===== src/rtl/mux_scan_pkg.sv =====
// rtl/mux_scan_pkg.sv - shared constants, state type and select-code mapping for the mux scan sequencer
package mux_scan_pkg;

    localparam int NUM_CH = 6;

    localparam logic [4:0] SEL_CH0 = 5'b00000;
    localparam logic [4:0] SEL_CH1 = 5'b00001;
    localparam logic [4:0] SEL_CH2 = 5'b00010;
    localparam logic [4:0] SEL_CH3 = 5'b00100;
    localparam logic [4:0] SEL_CH4 = 5'b01000;
    localparam logic [4:0] SEL_CH5 = 5'b10000;
    localparam logic [4:0] SEL_ERR = 5'b11111;

    typedef enum logic [1:0] {
        IDLE,
        DWELL,
        SAMPLE,
        ERROR
    } state_t;

    // Out-of-range indices fall back to ch0 so no undefined code can reach the mux
    function automatic logic [4:0] ch_select(input logic [2:0] idx);
        case (idx)
            3'd0:    return SEL_CH0;
            3'd1:    return SEL_CH1;
            3'd2:    return SEL_CH2;
            3'd3:    return SEL_CH3;
            3'd4:    return SEL_CH4;
            3'd5:    return SEL_CH5;
            default: return SEL_CH0;
        endcase
    endfunction

endpackage


===== src/rtl/dwell_timer.sv =====
// rtl/dwell_timer.sv - load/decrement dwell counter with zero flag, load clamped to a minimum dwell of 2
module dwell_timer #(
    parameter int DWELL_W = 16
) (
    input  logic               clk,
    input  logic               rst_n,
    input  logic               load,
    input  logic               dec,
    input  logic               clr,
    input  logic [DWELL_W-1:0] dwell,
    output logic               zero
);

    logic [DWELL_W-1:0] count;
    logic [DWELL_W-1:0] load_val;

    // Counter holds dwell_eff - 1 so that dwell_eff cycles elapse before it reads zero
    always_comb begin
        load_val = (dwell < DWELL_W'(2)) ? DWELL_W'(1) : dwell - DWELL_W'(1);
    end

    // Load wins over clear; decrement saturates at zero instead of wrapping
    always_ff @(posedge clk or negedge rst_n) begin
        if (!rst_n) begin
            count <= '0;
        end else if (load) begin
            count <= load_val;
        end else if (clr) begin
            count <= '0;
        end else if (dec && (count != '0)) begin
            count <= count - DWELL_W'(1);
        end
    end

    assign zero = (count == '0);

endmodule


===== src/rtl/mux_scan_sequencer.sv =====
// rtl/mux_scan_sequencer.sv - scans mux channels 0..5 with programmable dwell and emits tagged samples
module mux_scan_sequencer
    import mux_scan_pkg::*;
#(
    parameter int DWELL_W = 16
) (
    input  logic               clk,
    input  logic               rst_n,
    input  logic               enable,
    input  logic [DWELL_W-1:0] dwell,
    input  logic               error_in,
    input  logic               error_clr,
    input  logic [7:0]         mux_data,
    output logic [4:0]         select,
    output logic               sample_valid,
    output logic [2:0]         sample_ch,
    output logic [7:0]         sample_data,
    output logic               frame_done,
    output logic               error_active,
    output logic               busy
);

    localparam logic [2:0] LAST_CH = 3'(NUM_CH - 1);

    state_t     state;
    logic [2:0] ch;
    logic       tmr_load;
    logic       tmr_dec;
    logic       tmr_clr;
    logic       tmr_zero;

    // Timer reloads on every channel start (which re-latches dwell) and idles at zero outside a scan
    always_comb begin
        tmr_load = 1'b0;
        if (!error_in) begin
            if (state == IDLE && enable) begin
                tmr_load = 1'b1;
            end else if (state == SAMPLE && ((ch != LAST_CH) || enable)) begin
                tmr_load = 1'b1;
            end
        end
        tmr_dec = (state == DWELL);
        tmr_clr = (state == IDLE) || (state == ERROR);
    end

    dwell_timer #(
        .DWELL_W(DWELL_W)
    ) u_dwell_timer (
        .clk   (clk),
        .rst_n (rst_n),
        .load  (tmr_load),
        .dec   (tmr_dec),
        .clr   (tmr_clr),
        .dwell (dwell),
        .zero  (tmr_zero)
    );

    // Scan FSM with registered outputs; error_in overrides every state, including a pending sample
    always_ff @(posedge clk or negedge rst_n) begin
        if (!rst_n) begin
            state        <= IDLE;
            ch           <= '0;
            select       <= SEL_CH0;
            sample_valid <= 1'b0;
            sample_ch    <= '0;
            sample_data  <= '0;
            frame_done   <= 1'b0;
            error_active <= 1'b0;
            busy         <= 1'b0;
        end else begin
            sample_valid <= 1'b0;
            frame_done   <= 1'b0;
            if (error_in) begin
                state        <= ERROR;
                select       <= SEL_ERR;
                error_active <= 1'b1;
                busy         <= 1'b0;
            end else begin
                case (state)
                    IDLE: begin
                        if (enable) begin
                            state  <= DWELL;
                            ch     <= '0;
                            select <= ch_select(3'd0);
                            busy   <= 1'b1;
                        end
                    end
                    DWELL: begin
                        if (tmr_zero) begin
                            state <= SAMPLE;
                        end
                    end
                    SAMPLE: begin
                        sample_valid <= 1'b1;
                        sample_ch    <= ch;
                        sample_data  <= mux_data;
                        if (ch != LAST_CH) begin
                            ch     <= ch + 3'd1;
                            select <= ch_select(ch + 3'd1);
                            state  <= DWELL;
                        end else begin
                            frame_done <= 1'b1;
                            ch         <= '0;
                            select     <= SEL_CH0;
                            if (enable) begin
                                state <= DWELL;
                            end else begin
                                state <= IDLE;
                                busy  <= 1'b0;
                            end
                        end
                    end
                    ERROR: begin
                        if (error_clr) begin
                            state        <= IDLE;
                            ch           <= '0;
                            select       <= SEL_CH0;
                            error_active <= 1'b0;
                        end
                    end
                    default: state <= IDLE;
                endcase
            end
        end
    end

endmodule


===== config.mk =====
export PLATFORM = asap7
export DESIGN_NAME = mux_scan_sequencer
export DESIGN_NICKNAME = d
export VERILOG_FILES = /design/src/rtl/mux_scan_pkg.sv /design/src/rtl/dwell_timer.sv /design/src/rtl/mux_scan_sequencer.sv
export SDC_FILE = /design/constraint.sdc
export NUM_CORES = 1
export LEC_CHECK = 0
export BUFFER_PORTS_ARGS = -buffer_cell BUFx3_ASAP7_75t_R
export CORE_MARGIN = 1
export CORE_UTILIZATION = 35
export CORNER = WC
export DETAILED_ROUTE_END_ITERATION = 16
export PLACE_DENSITY = 0.59
export SLEW_MARGIN = 20
export SYNTH_ARGS = -nofsm -noshare
export SYNTH_HDL_FRONTEND = slang
export SYNTH_HIERARCHICAL = 1
export SYNTH_MINIMUM_KEEP_SIZE = 0
export SYNTH_SLANG_ARGS = --single-unit
export TNS_END_PERCENT = 30

===== constraint.sdc =====
# times in ps, capacitances in fF
create_clock -name clk -period 625 [get_ports clk]
set_input_delay 31.25 -clock clk [delete_from_list [all_inputs] [get_ports clk]]
set_output_delay 31.25 -clock clk [all_outputs]
set_load 1 [all_outputs]

==> impl_results.md, run 1 <==
- Outcome: completed
- Slew margin rel.: 49.0%
- Setup TNS: 0 ps
- Worst setup SP type: flop
- Share of layout cells above drive strength 1: 38.8%
- Max cap viols: 0
- Vias: 2873
- Overall Global Routing Usage: 6.10%
- Pin count of the biggest net entering global routing: 42
- Largest delay share family, worst path: compound AO/OA/AOI/OAI gates
- Fin. Hold Viols: 0
- CP max FO: 24
- CORE AREA: 108 µm²
- Ys flop type: DFFASRHQNx1
- Later-pin clock latency in the skew report: 82 ps
- GP Congestion: 0.538
- Full die area: 158 µm²
- # rows: 38
- CTS tree: built
- Die Wd: 12.6 µm
- Largest cells by area after synthesis: DFFASRHQNx1 (40%), AO21x1 (5.4%), XNOR2x2 (4.5%)
- Drt pass-1 iters: 4
- Slowest stage delay, CP: 123 ps
- Cells after synthesis: 277
- Clk sink count: 41
- Synth Area per Inst: 0.141 µm²
- Worst path bufs/invs: 1
- Fin crit share: 92.6%
- Max Freq: 1730 MHz
- Final Util: 44.6%
- Worst Hold Slack: 4.63 ps
- Total CTS buffers: 5
- Post-route insts no fill: 457
- Area delta synth->final: 22.9%
- RSZ-0062 raised after global routing: no
- Worst Tran Pin Value: 163 ps
- WL/cell: 1.67 µm
- Synth area leader: DFFASRHQNx1
- Routed wl M3: 359 µm
- Clock Skews: 8.05 ps
- Via/cell ratio: 6.29
- Setup crit end kind: flop
- Leak pwr: 467 nW
- CP arrival: 628 ps
- Fin crit period: 579 ps
- WL final: 764 µm
- Initial Utilization: 36.3%
- DRC viols: 0
- Slowest cell on crit path: DFFASRHQNx1
- Number of I/O port buffers: 48
- Synthesis-stage register bit count: 41
- Cell mode on critical path: OA21x2
- Final net count: 410
- Final slew viol count: 0
- Longest Clk Path Bufs: 2
- Initial DRC Count: 80
- M4 wire len: 63 µm
- # diodes: 0
- Synth top area share: 39.7%
- First-pass GRT wire length: 1300 µm
- Grt total ovfl: 0
- Most instantiated library cell after synthesis: DFFASRHQNx1
- Hold Crit Class: in2reg
- Final ANT Viol Nets: 0
- Top cells by instance count after synthesis: DFFASRHQNx1 (41), INVx1 (36), AO21x1 (24)
- Seq/Total Area, Yosys: 39.7%
- Syn Std Cell Area: 39.2 µm²
- VDD IR max: 2.44 mV
- Final setup viols: 0
- Vias in the first global route: 2724
- CTS H-tree depth: 2
- # placed instances: 430
- Pwr Density: 6020 mW/mm²
- Crit path required time: 674 ps
- Wire length on M2: 327 µm
- Synthesis warning total: 33
- Crit Path Category: reg2reg
- Half-perimeter wire length after placement: 558 µm
- Async S/R FF share, synth: 100%
- Die H: 12.6 µm
- Crit-path cells: INVx1 -> OR4x1 -> OA21x2 -> OR2x2 -> OA22x2 -> OA21x2 -> OAI22x1
- Ports: 49
- Reg clk slew, reported paths: 56 ps
- Root Driver: BUFx2
- Synth cell types: 43
-- layout make-up --
cell class | instances | area (µm²)
Inverter | 39 | 1.84
Tie cell | 41 | 1.79
Tap cell | 76 | 2.22
Sequential cell | 41 | 15.5
Clock buffer | 7 | 0.612
Fill cell | 578 | 59.9
Timing Repair Buffer | 71 | 5.95
Multi-Input combinational cell | 182 | 20.2
-- through the flow --
step	total power [mW]	area, µm²	setup slack, ps
after floorplan	0.230	40.9	89.8
after global placement	0.258	46.0	63.7
after detailed placement	0.259	46.0	55.8
after CTS	0.291	48.1	46.3
after global routing	0.303	48.1	27.5
final	0.290	48.1	46.3
-- registers in the layout, summed over array words and instances, names as in the netlist --
name and cells:
u_dwell_timer/count 16, sample_data 8, select 5, ch 3, sample_ch 3, state 2
busy 1, error_active 1, frame_done 1, sample_valid 1
-- path summary, 6_finish.rpt --
check	from	endpoint	slack, ps	depth (start not counted)
max	ch[1]$_DFFE_PN0P_	u_dwell_timer/count[6]$_DFFE_PN0P_	46	7
min in group asynchronous	rst_n	select[3]$_DFFE_PN0P_	5	4
max in group asynchronous	rst_n	sample_data[3]$_DFFE_PN0P_	571	4
max reg2reg	ch[1]$_DFFE_PN0P_	u_dwell_timer/count[6]$_DFFE_PN0P_	46	7
min	error_in	state[1]$_DFFE_PN0P_	5	3
min reg2reg	u_dwell_timer/count[6]$_DFFE_PN0P_	u_dwell_timer/count[6]$_DFFE_PN0P_	82	1
-- report_power, final --
part | switching, mW | total, mW | internal [mW]
logic | 0.0722 | 0.157 | 0.0846
clock network | 0.0189 | 0.0307 | 0.0118
registers | 0.0182 | 0.102 | 0.0835
-- per-layer routing --
metal	global-route usage, %	part of all wire [%]
M2	14.7	43
M3	11.5	47
M4	2.39	8.2
M5	1.37	1.7
M6	0	0
M7	0	0
-- worst min-delay path: stages --
cell	delay, ps
BUFx2	23
BUFx3	34
AO21x1	30
-- logic make-up (layout without fill, tap and decap cells) --
family                    after synthesis  after routing  synth area share [%]
AOI/OAI and AO/OA                      88             88                  25.4
DFF                                    41             41                  39.7
and+or+nand+nor                        83             83                  21.7
buffers and inverters                  52            117                  8.56
xor gates and xnor gates               11             11                  4.50
other                                   2             41                 0.223
-- placed cells by master, fill, tap and decap left out, drive strengths merged --
master,count
OAI21,9
OR2,6
AO32,8
AOI211,1
AND4,5
XNOR2,11
OR5,3
AO221,1
DFFASRHQN,41
OR3,14
AOI22,4
NOR3,1
NAND3,3
OR4,6
BUF,78
AND5,5
NAND2,7
OAI22,4
AO21,29
AND2,13
OA21,13
OA22,5
AOI21,7
INV,39
NOR2,4
AO22,7
AND3,16
TIEHI,41
-- timing repair --
action / in CTS / in global routing
endpoints found under the hold margin: 57 / 0
setup buffers: 0 / 0
hold buffers: 20 / 0
(Power assumes the default switching activity.)
==> run 2, diff against run 1 <==
Settings changed: BUFFER_PORTS_ARGS -buffer_cell BUFx3_ASAP7_75t_R to unset, CORE_UTILIZATION 35 to 32, DONT_BUFFER_PORTS set to 1, PLACE_DENSITY 0.59 to 0.52.
==> run 2 against run 1 <==
Effect of this change: worst setup slack gained 6.5 ps; global-route usage down 0.26 points; first-iteration DRC count rose by 15%; die area is 7.9% higher; sequential cell count unchanged; combinational power is 8% lower; cell count down 7.0%; fmax is 1.1% higher; core utilization is 6.6 points lower; critical path type unchanged.
==> impl_results.md, run 2 (synthesized netlist as in run 1, its figures left out) <==
- Share of layout cells above drive strength 1: 32.5%
- CP max FO: 24
- Combinational Power Share: 50.9%
- Routed wl M3: 368 µm
- Switching Share: 37.9%
- Drt pass-1 iters: 3
- Area delta synth->final: 15.3%
- Root Driver: BUFx4
- Hold Crit Class: in2reg
- Cell mode on critical path: OA21x2
- Design area: 45.2 µm²
- Grt total ovfl: 0
- Fin. Hold Viols: 0
- CTS H-tree depth: 2
- WL/cell: 1.86 µm
- Largest delay share family, worst path: compound AO/OA/AOI/OAI gates
- Max Freq: 1750 MHz
- Most frequent cells in the layout: DFFASRHQNx1 (41), TIEHIx1 (41), INVx1 (36)
- Vias in the first global route: 2626
- First-pass GRT wire length: 1300 µm
- Post-CTS setup buffers: 0
- Slew margin rel.: 48.8%
- Clock Skews: 6.06 ps
- Number of I/O port buffers: 0
- Pwr Density: 6280 mW/mm²
- Cell Area, Placed: 41.9 µm²
- Wire length on M2: 323 µm
- # rows: 40
- DRC viols: 0
- Leak pwr: 412 nW
- Total CTS buffers: 5
- Overall Global Routing Usage: 5.83%
- Multi-input gate area: 20.2 µm²
- Outcome: completed
- Final slew viol count: 0
- Setup crit end kind: flop
- NetSw: 0.108 mW
- CP arrival: 620 ps
- Fin crit share: 91.6%
- Final Util: 38.0%
- M4 wire len: 78 µm
- Slowest stage delay, CP: 117 ps
- VDD IR max: 3.20 mV
- Max FFs per register: 16
- Crit Path Category: reg2reg
- RSZ-0062 raised after global routing: no
- FF+latch area: 15.5 µm²
- Crit path required time: 673 ps
- Hold buffer count at CTS: 31
- Crit-path cells: INVx1 -> OR4x1 -> OA21x2 -> OR2x2 -> OA22x2 -> OA21x2 -> OAI22x1
- Final ANT Viol Nets: 0
- Die Wd: 13.1 µm
- Ports: 49
- Longest Clk Path Bufs: 2
- Initial DRC Count: 92
- Filler cells: 588
- Worst setup SP type: flop
- Pin count of the biggest net entering global routing: 42
- Reg clk slew, reported paths: 36 ps
- GP Congestion: 0.521
- Initial Utilization: 32.9%
- Sequential share of power: 36.1%
- Worst Tran Pin Value: 164 ps
- Clock group share of total power: 12.9%
- Full die area: 171 µm²
- Pint: 0.176 mW
- Most flops, register: u_dwell_timer/count
- Slowest cell on crit path: DFFASRHQNx1
- Max cap viols: 0
- Final setup viols: 0
- Fin crit period: 572 ps
- # diodes: 0
- Worst path bufs/invs: 1
- Via/cell ratio: 6.63
- CTS tree: built
- Largest registers: u_dwell_timer/count x16, sample_data x8, select x5
- Final net count: 374
- Setup TNS: 0 ps
- Clk sink count: 41
- Die H: 13.1 µm
- Half-perimeter wire length after placement: 560 µm
- Vias: 2816
- CORE AREA: 119 µm²
- Later-pin clock latency in the skew report: 81 ps
- WL final: 789 µm
[run 2: area by class of cell]
type / instances / area share [%]
timing repair buffer: 35 / 5.97
clock buffer: 6 / 1.58
inverter: 39 / 4.07
sequential: 41 / 34.4
multi-input combinational: 182 / 44.7
tap: 80 / 5.16
clock inverter: 1 / 0.161
tie: 41 / 3.97
[run 2: final timing paths]
path | startpoint | end | slack, ps | depth (start not counted)
min reg2reg | u_dwell_timer/count[6]$_DFFE_PN0P_ | u_dwell_timer/count[6]$_DFFE_PN0P_ | 83 | 1
min in group asynchronous | rst_n | sample_data[2]$_DFFE_PN0P_ | 16 | 4
max | ch[1]$_DFFE_PN0P_ | u_dwell_timer/count[6]$_DFFE_PN0P_ | 53 | 7
min | mux_data[7] | sample_data[7]$_DFFE_PN0P_ | 4 | 3
max in group asynchronous | rst_n | select[1]$_DFFE_PN0P_ | 569 | 4
max reg2reg | ch[1]$_DFFE_PN0P_ | u_dwell_timer/count[6]$_DFFE_PN0P_ | 53 | 7
[run 2: worst register-to-register path, stage by stage, from the launching register on]
cell and delay (ps):
DFFASRHQNx1 117, INVx1 39, OR4x1 70, OA21x2 54, OR2x2 74, OA22x2 108, OA21x2 59, OAI22x1 18
[run 2: power by group through the flow]
stage	Sequential [mW]	Clock, mW	Combinational [mW]
after detailed placement	0.104	0	0.135
final	0.103	0.0367	0.145
after global routing	0.104	0.0398	0.152
after CTS	0.103	0.0377	0.145
after global placement	0.104	0	0.135
after floorplan	0.101	0	0.129
[run 2: layer usage]
layer / global-route usage (%) / vias up / part of all wire, %
M7: 0 / - / 0
M4: 2.24 / 21 / 9.9
M2: 14.2 / 1583 / 41
M1: - / 1077 / -
M5: 1.23 / 0 / 2.4
M3: 11.0 / 135 / 47
M6: 0 / 0 / 0
[run 2: stage by stage]
step                total power [mW]  hold WS [ps]  instances  worst slack [ps]
finish                         0.284          3.51        425              52.8
global route                   0.296         0.891        425              40.7
CTS                            0.285         0.813        424              52.9
detailed placement             0.239          4.15        386              57.5
global placement               0.239          4.12        386              63.7
floorplan                      0.230          3.00        316              89.8
==> run 3, diff against run 2 <==
Clock period 625 ps to 710 ps, I/O delays scaled along.
==> run 3 against run 2 <==
Effect of this change: the run now ends with hold timing unresolved; critical endpoint unchanged; total power decreased by 12%; cell count decreased by 0.94%; die area did not move; register-to-register slack gained 56 ps.
==> impl_results.md, run 3 (synthesized netlist as in run 1, its figures left out) <==
- Outcome: complete, but fails checks
- Failing checks: hold timing
- Hold Path Stages: 2
- Routed wl M3: 374 µm
- Pin count of the biggest net entering global routing: 42
- Crit Reg-Reg Startpoint: state[1]$_DFFE_PN0P_
- Post-route insts no fill: 421
- Crit path required time: 758 ps
- Clock Skews: 4.82 ps
- DRC viols: 0
- Final net count: 370
- Hold Crit Class: in2reg
- Max FFs per register: 16
- Reg2reg end: u_dwell_timer/count[6]$_DFFE_PN0P_
- Longest Clk Path Bufs: 2
- CP arrival: 649 ps
- Later-pin clock latency in the skew report: 81 ps
- Hold buffer count at CTS: 29
- M4 wire len: 67 µm
- Ports: 49
- Largest registers: u_dwell_timer/count x16, sample_data x8, select x5
- CTS H-tree depth: 2
- Half-perimeter wire length after placement: 563 µm
- Overall Global Routing Usage: 5.71%
- Full die area: 171 µm²
- Reg clk slew, reported paths: 36 ps
- Max cap viols: 0
- Final setup viols: 0
- Most frequent cells in the layout: DFFASRHQNx1 (41), TIEHIx1 (41), INVx1 (36)
- VDD IR max: 2.06 mV
- Final ANT Viol Nets: 0
- Initial Utilization: 32.9%
- Vias: 2788
- WL/cell: 1.86 µm
- Clk sink count: 41
- Pwr Density: 5550 mW/mm²
- Worst Hold Slack: -1.12 ps
- Number of I/O port buffers: 0
- Leak pwr: 408 nW
- Hold Crit Start: error_in
- Vias in the first global route: 2612
- CP max FO: 24
- Fin crit period: 601 ps
- # diodes: 0
- Fin. Hold Viols: 1
- Area delta synth->final: 14.6%
- CTS tree: built
- Setup crit end kind: flop
- Setup TNS: 0 ps
- Hold Crit Endpoint: sample_ch[0]$_DFFE_PN0P_
- Die Wd: 13.1 µm
- Die H: 13.1 µm
- Worst setup SP type: flop
- CORE AREA: 119 µm²
- Setup slack after layout: 109 ps
- Drt pass-1 iters: 4
- Final slew viol count: 0
- Via/cell ratio: 6.62
- # rows: 40
- R2r setup slk: 109 ps
- Slew margin rel.: 48.5%
- WL final: 785 µm
- Wire length on M2: 326 µm
- Share of layout cells above drive strength 1: 31.7%
- Root Driver: BUFx4
- # placed instances: 385
- RSZ-0062 raised after global routing: no
- Most flops, register: u_dwell_timer/count
- Total CTS buffers: 5
- Initial DRC Count: 92
- Worst Tran Pin Value: 165 ps
- Max Freq: 1660 MHz
- Grt total ovfl: 0
- Crit Path Category: reg2reg
- Post-place setup slack: 111 ps
- Post-CTS setup buffers: 0
- Worst Reg-to-Reg Cells: 8
- Filler cells: 600
- First-pass GRT wire length: 1260 µm
- Fin crit share: 84.7%
- GP Congestion: 0.513
[run 3: changes by cell type in the layout (fill, tap and decap cells not counted)]
cell,delta
BUFx2,-4
[run 3: power breakdown]
| group | total (mW) | internal [mW] | switching (mW) |
|---|---|---|---|
| clock | 0.0324 | 0.0151 | 0.0173 |
| combinational | 0.127 | 0.0658 | 0.0605 |
| sequential | 0.0904 | 0.0737 | 0.0166 |
| total | 0.249 | 0.155 | 0.0944 |
[run 3: layer usage]
metal / track usage (%) / part of all wire [%]
M7: 0 / 0
M6: 0 / 0
M5: 1.11 / 2.2
M4: 2.17 / 8.5
M3: 11.3 / 48
M2: 13.3 / 42
[run 3: worst max path at each step]
stage,start,end,slack (ps),cells after the start
after floorplan,ch[1]$_DFFE_PN0P_,u_dwell_timer/count[8]$_DFFE_PN0P_,175,10
after global placement,state[1]$_DFFE_PN0P_,u_dwell_timer/count[6]$_DFFE_PN0P_,114,8
after detailed placement,state[1]$_DFFE_PN0P_,u_dwell_timer/count[6]$_DFFE_PN0P_,111,8
after CTS,state[1]$_DFFE_PN0P_,u_dwell_timer/count[6]$_DFFE_PN0P_,107,8
after global routing,state[1]$_DFFE_PN0P_,u_dwell_timer/count[6]$_DFFE_PN0P_,84,8
final,state[1]$_DFFE_PN0P_,u_dwell_timer/count[6]$_DFFE_PN0P_,109,8
[run 3: worst max-delay path: stages, from the launching register on]
cell and delay (ps):
DFFASRHQNx1 132, INVx2 50, OAI21x1 60, NOR2x1 28, OA21x2 41, OR2x2 73
OA22x2 109, OA21x2 54, OAI22x1 19
[run 3: area by class of cell]
type,count,area [µm²],share of cell area (%)
clock buffers,6,0.714,1.59
clock inverters,1,0.0729,0.162
inverters,39,1.84,4.09
multi-input cells,182,20.2,45.0
flip-flops and latches,41,15.5,34.6
well taps,80,2.33,5.20
tie cells,41,1.79,3.99
repair buffers,31,2.41,5.36
[run 3: stage by stage]
| stage | utilization [%] | total power [mW] | hold WS (ps) | cell area [µm²] |
|---|---|---|---|---|
| after global routing | 37.7 | 0.260 | 0.566 | 44.9 |
| after floorplan | - | 0.203 | 7.25 | 40.9 |
| after CTS | 37.7 | 0.251 | 0.541 | 44.9 |
| final | 37.7 | 0.249 | -1.12 | 44.9 |
| after detailed placement | 35.2 | 0.210 | 8.32 | 41.8 |
| after global placement | 35.2 | 0.210 | 8.29 | 41.8 |
